[src/rtl/mem_bus_arbiter.sv]
// rtl/mem_bus_arbiter.sv - two-master arbiter for a shared single-port RAM with bounded CPU wait
//
// Purpose:
//   Shares one single-port data RAM (1-cycle read latency) between the VGA
//   framebuffer fetch unit (m0, read-only, fixed priority) and the CPU
//   load/store port (m1). A wait counter bounds how long an un-halted,
//   requesting CPU can be refused. halt freezes new CPU grants while VGA
//   refresh keeps running.
//
// Ports:
//   clk, rst_n            clock (rising edge), synchronous active-low reset
//   halt                  1 = no new m1 grants
//   m0_req/m0_addr        VGA read request, held until m0_gnt
//   m0_gnt                combinational accept for m0
//   m0_rvalid/m0_rdata    VGA read return, one cycle after m0_gnt
//   m1_req/m1_we/m1_wstrb/m1_addr/m1_wdata
//                         CPU request, held until m1_gnt
//   m1_gnt                combinational accept for m1
//   m1_rvalid/m1_rdata    CPU read return, one cycle after a read m1_gnt
//   mem_en/mem_we/mem_wstrb/mem_addr/mem_wdata
//                         RAM command, driven from the granted master
//   mem_rdata             RAM read data, valid the cycle after a read
module mem_bus_arbiter #(
  parameter int ADDR_W   = 16,
  parameter int DATA_W   = 32,
  parameter int MAX_WAIT = 4
) (
  input  logic                clk,
  input  logic                rst_n,
  input  logic                halt,
  input  logic                m0_req,
  input  logic [ADDR_W-1:0]   m0_addr,
  output logic                m0_gnt,
  output logic                m0_rvalid,
  output logic [DATA_W-1:0]   m0_rdata,
  input  logic                m1_req,
  input  logic                m1_we,
  input  logic [DATA_W/8-1:0] m1_wstrb,
  input  logic [ADDR_W-1:0]   m1_addr,
  input  logic [DATA_W-1:0]   m1_wdata,
  output logic                m1_gnt,
  output logic                m1_rvalid,
  output logic [DATA_W-1:0]   m1_rdata,
  output logic                mem_en,
  output logic                mem_we,
  output logic [DATA_W/8-1:0] mem_wstrb,
  output logic [ADDR_W-1:0]   mem_addr,
  output logic [DATA_W-1:0]   mem_wdata,
  input  logic [DATA_W-1:0]   mem_rdata
);

  localparam int STRB_W = DATA_W / 8;
  // MAX_WAIT=0 would give a zero-width counter; keep one bit that simply stays 0.
  localparam int CNT_W = (MAX_WAIT > 0) ? $clog2(MAX_WAIT + 1) : 1;
  localparam logic [CNT_W-1:0] WAIT_LIMIT = CNT_W'(MAX_WAIT);

  typedef enum logic [1:0] {
    IDLE = 2'd0,
    RD0  = 2'd1,
    RD1  = 2'd2
  } rd_owner_t;

  rd_owner_t        rd_owner;
  logic [CNT_W-1:0] wait_cnt;
  logic             cpu_ok;
  logic             force1;
  logic             gnt0;
  logic             gnt1;
  logic             m0_rvalid_q;
  logic             m1_rvalid_q;

  // ------------------------------------------------------------------
  // Grant decision (combinational). rst_n gates cpu_ok and gnt0 so that
  // nothing is granted, and the RAM is idle, while reset is held.
  // ------------------------------------------------------------------
  assign cpu_ok = rst_n & m1_req & ~halt;
  assign force1 = (wait_cnt == WAIT_LIMIT);
  assign gnt1   = cpu_ok & (~m0_req | force1);
  assign gnt0   = rst_n & m0_req & ~gnt1;

  assign m0_gnt = gnt0;
  assign m1_gnt = gnt1;

  // ------------------------------------------------------------------
  // RAM command mux. An m0 grant is always a read; with no grant every
  // command field is zero so the bus is quiet.
  // ------------------------------------------------------------------
  always_comb begin
    mem_en    = 1'b0;
    mem_we    = 1'b0;
    mem_wstrb = '0;
    mem_addr  = '0;
    mem_wdata = '0;
    if (gnt1) begin
      mem_en    = 1'b1;
      mem_we    = m1_we;
      mem_wstrb = m1_wstrb;
      mem_addr  = m1_addr;
      mem_wdata = m1_wdata;
    end else if (gnt0) begin
      mem_en    = 1'b1;
      mem_addr  = m0_addr;
    end
  end

  // ------------------------------------------------------------------
  // Bounded-wait counter: counts consecutive cycles an eligible CPU is
  // refused. Any cycle the CPU is not eligible (idle or halted) clears it,
  // so halt never lets a stale count force a grant later.
  // ------------------------------------------------------------------
  always_ff @(posedge clk) begin
    if (!rst_n) begin
      wait_cnt <= '0;
    end else if (gnt1 || !cpu_ok) begin
      wait_cnt <= '0;
    end else if (wait_cnt != WAIT_LIMIT) begin
      wait_cnt <= wait_cnt + CNT_W'(1);
    end
  end

  // ------------------------------------------------------------------
  // Read-return owner. The state of the next cycle depends only on this
  // cycle's grant, which is what makes back-to-back reads return data on
  // consecutive cycles. Writes leave the owner IDLE: they finish in their
  // grant cycle.
  // ------------------------------------------------------------------
  always_ff @(posedge clk) begin
    if (!rst_n) begin
      rd_owner    <= IDLE;
      m0_rvalid_q <= 1'b0;
      m1_rvalid_q <= 1'b0;
    end else begin
      if (gnt0) begin
        rd_owner    <= RD0;
        m0_rvalid_q <= 1'b1;
        m1_rvalid_q <= 1'b0;
      end else if (gnt1 && !m1_we) begin
        rd_owner    <= RD1;
        m0_rvalid_q <= 1'b0;
        m1_rvalid_q <= 1'b1;
      end else begin
        rd_owner    <= IDLE;
        m0_rvalid_q <= 1'b0;
        m1_rvalid_q <= 1'b0;
      end
    end
  end

  assign m0_rvalid = m0_rvalid_q;
  assign m1_rvalid = m1_rvalid_q;

  // The RAM data port is shared, so the non-owning master sees zeros.
  assign m0_rdata = m0_rvalid_q ? mem_rdata : {DATA_W{1'b0}};
  assign m1_rdata = m1_rvalid_q ? mem_rdata : {DATA_W{1'b0}};

  // Strobe width is tied to the data width; referenced so a mismatched
  // DATA_W (not a multiple of 8) is visible at elaboration.
  localparam int STRB_BITS = STRB_W * 8;
  if (STRB_BITS != DATA_W) begin : g_bad_data_w
    localparam int DATA_W_NOT_BYTE_MULTIPLE = 1 / 0;
  end

endmodule

[config.mk]
export PLATFORM = asap7
export DESIGN_NAME = mem_bus_arbiter
export DESIGN_NICKNAME = d
export VERILOG_FILES = /design/src/rtl/mem_bus_arbiter.sv
export SDC_FILE = /design/constraint.sdc
export NUM_CORES = 1
export LEC_CHECK = 0
export BUFFER_PORTS_ARGS = -buffer_cell BUFx2_ASAP7_75t_R
export CORE_UTILIZATION = 33
export CORNER = TC
export CTS_BUF_LIST = BUFx8_ASAP7_75t_R
export CTS_CLUSTER_SIZE = 12
export DETAILED_ROUTE_END_ITERATION = 8
export GPL_TIMING_DRIVEN = 0
export PLACE_DENSITY = 0.92
export SLEW_MARGIN = 30
export SYNTH_ARGS = -nofsm -noshare
export SYNTH_HDL_FRONTEND = slang
export SYNTH_SLANG_ARGS = --single-unit
[constraint.sdc]
# times in ps, capacitances in fF
create_clock -name clk -period 380 [get_ports clk]
set_input_delay 38 -clock clk [delete_from_list [all_inputs] [get_ports clk]]
set_output_delay 38 -clock clk [all_outputs]
set_load 1 [all_outputs]
==> results of run 1 <==
[worst max-delay path, stage by stage, from the launching register on]
cell      delay, ps
DFFHQNx1         69
INVx2            17
OA31x2           39
NOR2x2           15
BUFx6f           23
BUFx3            26
AND2x2           23
BUFx2            19
[stage by stage]
| step | hold slack [ps] | setup slack, ps | area [um^2] | utilization [%] |
|---|---|---|---|---|
| 2_1_floorplan | 49.3 | 144 | 17.4 | - |
| 3_3_place_gp | 68.4 | 115 | 35.4 | 70.2 |
| 3_5_place_dp | 68.2 | 112 | 35.4 | 70.2 |
| 4_1_cts | 24.9 | 66.7 | 36.0 | 71.4 |
| 5_1_grt | 25.6 | 58.9 | 36.0 | 71.4 |
| 6_report | 24.8 | 66.9 | 36.0 | 71.4 |
[final timing paths]
check | endpoint | slack, ps | cells past startpoint
hold reg to reg | wait_cnt[0]$_SDFFE_PP0P_ | 77 | 1
hold / removal | m1_rvalid$_SDFF_PP0_ | 25 | 3
setup reg to reg | m1_rvalid$_SDFF_PP0_ | 167 | 6
setup / recovery | mem_wdata[18] | 67 | 7
[final cells by class]
class / count / area, um^2
fill: 286 / 14.4
tap: 52 / 1.52
clock inverter: 1 / 0.0437
multi-input combinational: 148 / 14.0
sequential: 5 / 1.46
clock buffer: 3 / 0.525
timing repair buffer: 227 / 16.5
inverter: 6 / 0.321
buffer: 17 / 1.56
[flip-flops by register name (all words and copies together), names as in the netlist]
register and cells:
m0_rvalid 1, m1_rvalid 1, wait_cnt 3
[logic make-up (layout without fill, tap and decap cells)]
| group | after synthesis | in the layout | synth area share (%) |
|---|---|---|---|
| DFF | 5 | 5 | 8.40 |
| AOI/OAI and AO/OA | 21 | 21 | 14.5 |
| xor gates and xnor gates | 1 | 1 | 0.924 |
| buffers and inverters | 23 | 254 | 10.8 |
| and+or+nand+nor | 126 | 126 | 65.3 |
[cell usage after synthesis, drive strengths merged (2+ instances only)]
cell	number
AND3	3
BUF	17
OA211	2
DFFHQN	5
AND2	118
INV	6
AO32	16
[power breakdown]
part	internal (mW)	total, mW	switching, mW	leakage (nW)
logic	0.0350	0.0551	0.0200	41.7
registers	0.0161	0.0163	0.000234	1.11
clock network	0.0270	0.0344	0.00739	0.742
[metal layers]
layer	GRT usage [%]	up-vias
M7	0	-
M6	0	0
M5	6.66	0
M4	8.17	109
M3	19.1	278
M2	21.7	1179
M1	-	1030
==> results.md, run 1 <==
Finish:
- The proportion of layout cells with a drive suffix above 1 is 92.1%.
- The area added between synthesis and finish is 107%.
- At the end of the flow, the number of nets in the layout was 514.
- The antenna cell count is 0.
- The library cell used most frequently in the layout, excluding fill and tap cells, is BUFx2.
- Excluding fillers, the count of instances in the completed layout stands at 459.
- In the layout the commonest cells are 238 x BUFx2, 118 x AND2x2, 16 x AO32x1.

Die:
- The die width is 9.25 um.
- The number of top-level pins is 228.
- The initial core utilization is 34.4%.
- The full die area is 85.6 um^2.
- The floorplan core area is 50.4 um^2.
- The number of rows in the core area is 26.
- Measured along the y axis, the die boundary spans 9.25 um.

Logic synthesis:
- For this run, the number of Yosys warnings is 1.
- Averaged over all synthesized cells, the footprint is 0.0986 um^2.
- The flip-flop cell with the highest count after synthesis is DFFHQNx1.
- For this run, asynchronously set or reset flops after synthesis account for 0%.
- In the synthesized netlist, the number of instances is 176.
- The share of Yosys cell area claimed by the top area cell type is 59.5%.
- The number of library cell types mapped by synthesis is 20.
- Counting flops and latches in the post-synthesis netlist gives 5.
- The cell type with the largest total area after synthesis is AND2x2.
- The post-synthesis net count is 282.
- After synthesis, flip-flops and latches occupy 8.40% of the total area.
- Sorting the synthesized cells by area gives the leading types as AND2x2 59%, AO32x1 11%, DFFHQNx1 8.4%.
- Summing every instance area after synthesis gives 17.4 um^2.

Setup path:
- The startpoint type of the worst setup path is a register.
- In this run the critical register-to-register path is launched from wait_cnt[0]$_SDFFE_PP0P_.
- STA puts the critical path data arrival time at 275 ps.
- Data on the critical path is required at its endpoint by 342 ps.
- In this run the worst path has a maximum fanout of 10.
- The launch point of the worst path is wait_cnt[0]$_SDFFE_PP0P_.
- The worst setup path is captured at an output port.
- The critical setup path kind is reg -> out.

Timing:
- The hold violation total from the final report is 0.
- Subtracting the final worst setup slack from the clock period gives 313 ps.
- The worst max-slew margin expressed relative to the limit is 82.6%.
- The maximum frequency from static timing analysis is 3.19 GHz.
- The final count of pins violating max slew is 0.
- Setup repair after global routing left no endpoint under its margin.
- The measured slew at the worst slew-check pin is 55.8 ps.
- Clock skew on the completed layout was measured at 0.816 ps.
- Of the available clock period, the critical path in the final layout requires 82.4%.
- Setup violations remaining at the end of the flow were counted as 0.
- Summed over all failing endpoints, the final setup total negative slack is 0 ps.

Global route:
- The overall overflow remaining after global route is 0.
- Entering global routing, the biggest net connects 11 pins.
- The via count of the first global-routing pass came to 2487.
- The overall routing resource usage is 11.2%.
- The global-route wire length before repair is 1240 um.

Clocking:
- After clock tree synthesis, the clock-pin slew on the worst setup and hold paths is 10 ps.
- The post-cts gate resize count is 0.
- The number of setup buffers added after CTS is 0.
- Hold repair after CTS inserted 0 buffers.
- The tree is rooted in a BUFx8.
- The clock buffer count from CTS is 3.
- The number of H-tree levels is 1.
- The insertion delay to the later sink of the worst-skew pair is 41 ps.
- Counting along the longest clock path gives a buffer depth of 2.
- The clock drives 5 sinks.
- The CTS tree is done.

Placement:
- In this run, placement finished with an instance count of 455.
- The detailed placer's ending HPWL is 751 um.
- In this run the tool buffered the top-level ports with 227 buffer cells.
- The congestion estimate from routability-driven global placement came to 0.599.

Min path:
- The startpoint identified for the worst hold timing path is m1_we.
- The class of the most critical hold timing path is in -> reg.

Detailed routing:
- The iteration count of the initial detailed-routing pass is 4.
- For this run, design rule violations remaining after detail routing come to 0.
- Dividing the detail-routed wire length by the instance count gives 1.78 um.
- In this run, the number of DRC markers left after iteration 0 of detailed routing was 32.
- The final wirelength is 815 um.
- Wire segments on M3 add up to 316 um in the final route.
- The detail-routed via count per cell is 5.66.
- The count of nets left with antenna violations once routing finished came out at 0.
- Summing over every cut layer, the via total after detailed routing is 2596.
- The routed length on M4 is 153 um.
- The highest layer touched by signal routing is M5.
- The routed length on M2 is 255 um.

Power and ir drop:
- Summed over all cells, the static leakage comes to 43.6 nW.
- The design draws 0.106 mW.
- The maximum resistive drop on vdd is 0.00146 V.
- Dividing total power by cell area gives a power density of 2940 nW/um^2.

Job:
- The number of maximum-capacitance constraint violations is 0.

Outcome:
- The run finished with clean final reports.
(Power assumes the default switching activity.)
==> inputs of run 2 (changes only) <==
ABC_AREA = 1   (was unset)
CORE_UTILIZATION = 31   (was 33)
PLACE_DENSITY = 0.84   (was 0.92)
clock period = 268 ps   (was 380 ps; I/O delays follow)
==> results.md, run 2 <==
Finish:
- The top cell types in the final layout, fill and taps aside, are 226 x BUFx2, 67 x NOR2x1, 56 x INVx1.
- The flip-flop count of the largest register after layout is 3 (unchanged).
- The proportion of layout cells with a drive suffix above 1 is 56.1% (-36 points).
- The post-layout net count is 579 (+13%).
- The antenna cell count is 0 (unchanged).
- The area added between synthesis and finish is 97.5%.
- The commonest non-fill, non-tap cell in the layout is BUFx2.
- The design area came to 41.0 um^2 (+14%).
- The register name with the most flops is wait_cnt.

Setup path:
- The critical path's largest stage delay was 56 ps (-13 ps).
- The cell with the biggest individual delay on the critical path is DFFHQNx1.
- By startpoint and endpoint, the worst setup path is classified as reg -> out.
- Walking the worst path, the cells encountered are BUFx3, AND2x4, AOI21x1, OAI21x1, BUFx6f, OAI21x1, BUFx3.
- The combined buffer and inverter count along the critical path is 3 (-1).
- In this design, the largest share of critical-path delay is due to buffers and inverters.
- The data required time of the worst path is 241 ps (-101 ps).
- The capturing element type of the critical path is an output port.
- The arrival time at the worst endpoint was 240 ps (-35 ps).
- The largest fanout of any net on the critical path was 10 (unchanged).
- The worst setup path is launched from a register.

Power and ir drop:
- The power density normalized to cell area is 4080 nW/um^2 (+39%).
- The overall power consumption is 0.167 mW (+58%).
- The sequential share of power is 13.8% (-1.6 points).
- The combinational group share of total power is 57.2% (+5.1 points).
- The leakage power is 41.8 nW (-4.1%).
- The design internal power was 0.111 mW (+42%).
- The share of total power consumed by net switching is 33.6% (+7.5 points).
- The maximum resistive drop on vdd is 0.00199 V (+37%).
- The part of the power in the clock network was 29.1% (-3.4 points).
- The net switching power came to 0.0562 mW (+100%).

Timing:
- Setup repair after global routing could not meet its margin everywhere.
- The hold violation total from the final report is 0 (unchanged).
- The clock tree skew after final layout is 0.552 ps (-0.263 ps).
- After layout, the minimum clock period comes to 267 ps.
- The final count of pins violating max slew is 0 (unchanged).
- The final setup violation count is 0 (unchanged).
- Static timing analysis puts the maximum clock frequency at 3.75 GHz.
- The final worst-path cycle share is 99.5%.
- The slack of the critical path is 1.32 ps (-65.6 ps).
- The measured slew at the worst slew-check pin is 53.3 ps (-2.58 ps).
- The worst max-slew margin expressed relative to the limit is 83.4% (+0.81 points).

Die:
- The initial core utilization is 31.4% (-3.0 points).
- The number of rows in the core area is 30 (+15%).
- The full die area was 104 um^2 (+21%).
- The floorplan core area is 66.0 um^2 (+31%).
- The die width is 10.2 um (+10%).
- The height of the die is 10.2 um (+10%).
- The number of top-level pins came to 228 (unchanged).

Logic synthesis:
- The number of library cell types mapped by synthesis came to 18 (-10%).
- The leading cell type by number of instances after synthesis is NOR2x1.
- The flip-flop cell with the highest count after synthesis is DFFHQNx1.
- After synthesis, the cell types taking the most area are NOR2x1 28%, AND3x1 16%, NAND3x1 13%.
- The number of synthesized register bits is 5 (unchanged).
- The combined area of all synthesized cells was 20.7 um^2 (+20%).
- The count of yosys warnings during synthesis is 1 (unchanged).
- The proportion of synthesized chip area in sequential cells is 7.03% (-1.4 points).
- The share of Yosys cell area claimed by the top area cell type came to 28.3% (-31 points).
- The cell type with the largest total area after synthesis is NOR2x1.
- The post-synthesis net count is 338 (+20%).
- The post-synthesis instance total is 232 (+32%).
- The async set-reset flop share out of synthesis is 0% (unchanged).
- The mean area per synthesized cell came to 0.0894 um^2 (-9.3%).
- By count the netlist is led by 67 x NOR2x1, 55 x INVx1, 38 x AND3x1.

Detailed routing:
- The iteration count of the initial detailed-routing pass is 3 (-1).
- The detail-routed via count per cell is 5.26 (-7.0%).
- The via count is 2798 (+7.8%).
- The detailed-route DRC error count came to 0 (unchanged).
- The mean routed wirelength per cell was 1.56 um (-12%).
- The starting DRC count in detailed routing came to 36 (+13%).
- The final wirelength is 832 um (+2.1%).
- The residual antenna-violating net count after detailed routing came to 0 (unchanged).

Clocking:
- The clock buffer count from CTS was 3 (unchanged).
- The number of H-tree levels is 1 (unchanged).
- The maximum root-to-sink buffer count came to 2 (unchanged).
- The clock slew at the register clock pins of the worst setup and hold paths is 9 ps (about the same).
- The insertion delay to the later sink of the worst-skew pair came to 41 ps (about the same).
- The clock root buffer is BUFx8.
- The TritonCTS sink count is 5 (unchanged).
- The CTS tree is done.

Global route:
- The overall overflow remaining after global route is 0 (unchanged).
- The via count of the first global-routing pass is 2904 (+17%).
- The overall routing resource usage is 9.11% (-2.1 points).
- The global-route wire length before repair was 1220 um (-1.9%).
- The pin count of the biggest net entering global routing came to 11 (unchanged).

Placement:
- The area after detailed placement was 39.0 um^2 (+10%).
- The count of input and output buffers was 227 (unchanged).
- The routability congestion estimate is 0.564 (-5.8%).
- The post-place setup slack is 7.57 ps (-105 ps).
- The detailed placer's ending HPWL is 766 um (+2.0%).

Outcome:
- The run finished with clean final reports.

Job:
- The number of maximum-capacitance constraint violations was 0 (unchanged).

Min path:
- The class of the most critical hold timing path is in -> reg.
==> run 2: final timing paths <==
| check | startpoint | to | slack, ps | cells after the start |
|---|---|---|---|---|
| setup / recovery | wait_cnt[0]$_SDFFE_PP0P_ | mem_addr[14] | 1 | 7 |
| hold / removal | m1_we | m1_rvalid$_SDFF_PP0_ | 16 | 3 |
| setup reg to reg | wait_cnt[0]$_SDFFE_PP0P_ | m0_rvalid$_SDFF_PN0_ | 65 | 7 |
| hold reg to reg | wait_cnt[2]$_SDFFE_PP0P_ | wait_cnt[2]$_SDFFE_PP0P_ | 86 | 2 |
==> run 2: per-layer routing <==
| layer | vias up | track usage, % | wire length [um] |
|---|---|---|---|
| M7 | - | 0 | 0 |
| M6 | 0 | 0 | 0 |
| M5 | 0 | 4.07 | 83 |
| M4 | 94 | 6.45 | 177 |
| M3 | 271 | 17.6 | 335 |
| M2 | 1260 | 16.7 | 235 |
| M1 | 1173 | - | - |
==> run 2: layout make-up <==
class | instances | area (um^2)
clock buffers | 3 | 0.525
clock inverters | 1 | 0.0437
fillers | 395 | 25.1
well taps | 60 | 1.75
multi-input cells | 149 | 15.0
plain buffers | 21 | 2.08
flip-flops and latches | 5 | 1.46
inverters | 57 | 2.52
repair buffers | 236 | 17.6
==> run 2: through the flow <==
| stage | TNS, ps | instances | utilization (%) | hold WS [ps] |
|---|---|---|---|---|
| after global placement | 0 | 519 | 59.1 | 43.0 |
| after CTS | 0 | 530 | 61.5 | 15.8 |
| after detailed placement | 0 | 519 | 59.1 | 43.5 |
| final | 0 | 532 | 62.1 | 15.9 |
| after floorplan | 0 | 232 | - | 24.2 |
| after global routing | -17.1 | 532 | 62.1 | 16.8 |
==> run 2: power groups by stage <==
stage	Sequential (mW)	Combinational (mW)	Clock (mW)
4_1_cts	0.0230	0.0947	0.0491
6_report	0.0230	0.0956	0.0486
5_1_grt	0.0230	0.100	0.0507
3_5_place_dp	0.0236	0.0907	0
2_1_floorplan	0.0236	0.0431	0
3_3_place_gp	0.0236	0.0898	0
==> run 2: worst register-to-register path: stages, from the launching register on <==
cell and delay [ps]:
DFFHQNx1 56, BUFx3 26, AND2x4 19, AOI21x1 16, OAI21x1 18, BUFx6f 27, BUFx3 24, INVx2 6
==> run 2: timing repair <==
item / 4_1_cts / 5_1_grt
setup buffers: 6 / 2
endpoints found under the setup margin: 55 / 46
pin swaps: 1 / 0
hold buffers: 1 / 0
hold endpoints to repair: 1 / 0
resized for setup: 11 / 15
==> run 2: logic make-up after synthesis <==
logic type / Yosys count / synth area share [%]
flops: 5 / 7.03
xor+xnor: 1 / 0.773
buf+inv: 78 / 20.5
simple gates: 128 / 60.6
compound gates: 20 / 11.1
==> inputs of run 3 (changes only) <==
CORE_UTILIZATION = 34   (was 31)
PLACE_DENSITY = 0.87   (was 0.84)
clock period = 286 ps   (was 268 ps; I/O delays follow)
==> results.md, run 3 (synthesis results as in run 2) <==
Outcome:
- The run finished with clean final reports.

Setup path:
- The arrival time at the worst endpoint came to 251 ps (+11 ps).
- The critical setup path kind is reg -> out.
- The worst setup path is launched from a register.
- The data required time of the worst path was 257 ps (+16 ps).
- The signal on the critical path passes through NAND2x1, OAI21x1, BUFx3, BUFx2, AND3x1, BUFx2.
- The largest fanout of any net on the critical path came to 10 (unchanged).
- Among the stages of the critical path, the cell type that occurs most often is BUFx2.
- The cell with the biggest individual delay on the critical path is DFFHQNx1.
- The critical path's largest stage delay is 56 ps (about the same).
- The capturing element type of the critical path is an output port.

Finish:
- The antenna cell count is 0 (unchanged).
- In the layout the commonest cells are 240 x BUFx2, 67 x NOR2x1, 56 x INVx1.
- The post-layout net count came to 573 (-1.0%).
- The filler cell count in the final layout is 338 (-14%).
- The flip-flop count of the largest register after layout is 3 (unchanged).
- The area used by multi-input combinational logic came to 15.0 um^2 (unchanged).
- The commonest non-fill, non-tap cell in the layout is BUFx2.
- The proportion of layout cells with a drive suffix above 1 came to 55.6% (-0.56 points).
- The register area was 1.46 um^2 (unchanged).
- The area added between synthesis and finish is 92.5%.
- The register name with the most flops is wait_cnt.

Power and ir drop:
- The share of total power consumed by net switching is 34.0% (+0.33 points).
- The sequential share of power is 14.1% (+0.3 points).
- The leakage power is 39.9 nW (-4.5%).
- The power density normalized to cell area is 3830 nW/um^2 (-6.3%).
- The part of the power in the clock network is 29.6% (+0.5 points).
- The combinational group share of total power is 56.3% (-0.9 points).
- The design internal power is 0.101 mW (-9.1%).
- The maximum resistive drop on vdd is 0.00145 V (-27%).
- The overall power consumption came to 0.153 mW (-8.7%).
- The net switching power is 0.0519 mW (-7.8%).

Clocking:
- The number of hold-repair buffers added at the cts stage is 0 (-1).
- The number of H-tree levels came to 1 (unchanged).
- TritonCTS built the clock tree.
- The TritonCTS sink count is 5 (unchanged).
- The clock slew at the register clock pins of the worst setup and hold paths is 9 ps (about the same).
- The clock buffer count from CTS is 3 (unchanged).
- The insertion delay to the later sink of the worst-skew pair is 41 ps (about the same).
- The clock root buffer is BUFx8.
- The maximum root-to-sink buffer count is 2 (unchanged).

Timing:
- The hold violation total from the final report is 0 (unchanged).
- The clock tree skew after final layout is 0.507 ps (-0.0453 ps).
- The final setup violation count is 0 (unchanged).
- The final count of pins violating max slew is 0 (unchanged).
- The worst max-slew margin expressed relative to the limit is 82.5% (-0.83 points).
- The measured slew at the worst slew-check pin is 55.9 ps (+2.65 ps).
- Setup repair after global routing left no endpoint under its margin.
- The setup TNS is 0 ps (unchanged).
- The maximum frequency from static timing analysis is 3.57 GHz.
- The minimum clock period after layout is 280 ps.
- Dividing the final minimum period by the clock period gives 97.9%.

Global route:
- The via count of the first global-routing pass came to 2730 (-6.0%).
- The overall overflow remaining after global route is 0 (unchanged).
- The global-route wire length before repair is 1280 um (+4.7%).
- The pin count of the biggest net entering global routing is 11 (unchanged).
- The overall routing resource usage was 10.1% (+1.0 points).

Die:
- The die width was 9.81 um (-3.6%).
- The height of the die is 9.81 um (-3.6%).
- The initial core utilization is 35.3% (+3.9 points).
- The floorplan core area is 58.8 um^2 (-11%).
- The number of top-level pins is 228 (unchanged).
- The number of rows in the core area is 28 (-6.7%).
- The full die area is 96.3 um^2 (-7.1%).

Detailed routing:
- The routed length on M4 is 163 um (-7.9%).
- The starting DRC count in detailed routing was 63 (+75%).
- The routed length on M2 is 270 um (+15%).
- The via count is 2747 (-1.8%).
- The detailed-route DRC error count is 0 (unchanged).
- The mean routed wirelength per cell is 1.58 um (+1.1%).
- The residual antenna-violating net count after detailed routing came to 0 (unchanged).
- The final wirelength came to 825 um (-0.84%).
- The iteration count of the initial detailed-routing pass is 3 (unchanged).
- The M3 wire length is 318 um (-5.1%).
- The detail-routed via count per cell is 5.26 (about the same).

Placement:
- The count of input and output buffers was 227 (unchanged).
- The detailed placer's ending HPWL is 753 um (-1.7%).
- The routability congestion estimate was 0.595 (+5.4%).

Job:
- The number of maximum-capacitance constraint violations is 0 (unchanged).

Min path:
- The worst hold path belongs to the class in -> reg.
-- run 3: final timing paths --
check,from,to,cells after the start,slack [ps]
max,wait_cnt[1]$_SDFFE_PP0P_,mem_wstrb[2],6,6
min,m1_we,m1_rvalid$_SDFF_PP0_,2,1
max reg2reg,wait_cnt[0]$_SDFFE_PP0P_,m0_rvalid$_SDFF_PN0_,6,93
min reg2reg,wait_cnt[0]$_SDFFE_PP0P_,wait_cnt[0]$_SDFFE_PP0P_,2,79
-- run 3: critical path: cells and delay by family, from the launching register on --
| family | cells | cell delay [ps] |
|---|---|---|
| DFF | 1 | 56 |
| AOI/OAI and AO/OA | 1 | 13 |
| and+or+nand+nor | 2 | 45 |
| buffers and inverters | 3 | 94 |
-- run 3: cell type report --
class | instances | area share, %
well taps | 56 | 4.09
plain buffers | 21 | 4.64
clock inverters | 1 | 0.110
clock buffers | 3 | 1.31
inverters | 57 | 6.32
multi-input cells | 149 | 37.6
flip-flops and latches | 5 | 3.65
repair buffers | 230 | 42.2
-- run 3: routing by layer --
| metal | up-vias | part of all wire [%] | GRT usage [%] |
|---|---|---|---|
| M2 | 1231 | 33 | 19.0 |
| M5 | 0 | 9.0 | 5.72 |
| M3 | 265 | 39 | 17.8 |
| M1 | 1161 | - | - |
| M4 | 90 | 20 | 7.62 |
| M7 | - | 0 | 0 |
| M6 | 0 | 0 | 0 |
-- run 3: through the flow --
step,hold WS [ps],instance area [um^2],utilization [%],setup WS [ps],std cells
5_1_grt,1.31,39.9,67.9,0.462,522
4_1_cts,0.787,39.8,67.7,2.78,522
3_3_place_gp,44.5,38.9,66.2,25.1,515
3_5_place_dp,44.6,38.9,66.2,24.4,515
6_report,1.26,39.9,67.9,6.11,522
2_1_floorplan,26.0,20.7,-,57.6,232
-- run 3: power groups by stage --
stage          Clock, mW  Sequential (mW)  Combinational (mW)
6_report          0.0452           0.0216              0.0860
5_1_grt           0.0474           0.0216              0.0901
3_3_place_gp           0           0.0221              0.0838
4_1_cts           0.0459           0.0216              0.0859
2_1_floorplan          0           0.0221              0.0403
3_5_place_dp           0           0.0221              0.0848
-- run 3: repair_timing --
action                                  CTS  global route
pin swaps                                 1             0
endpoints found under the hold margin     0             0
endpoints found under the setup margin   41            13
setup buffers                             3             0
gates resized for setup                   2             5
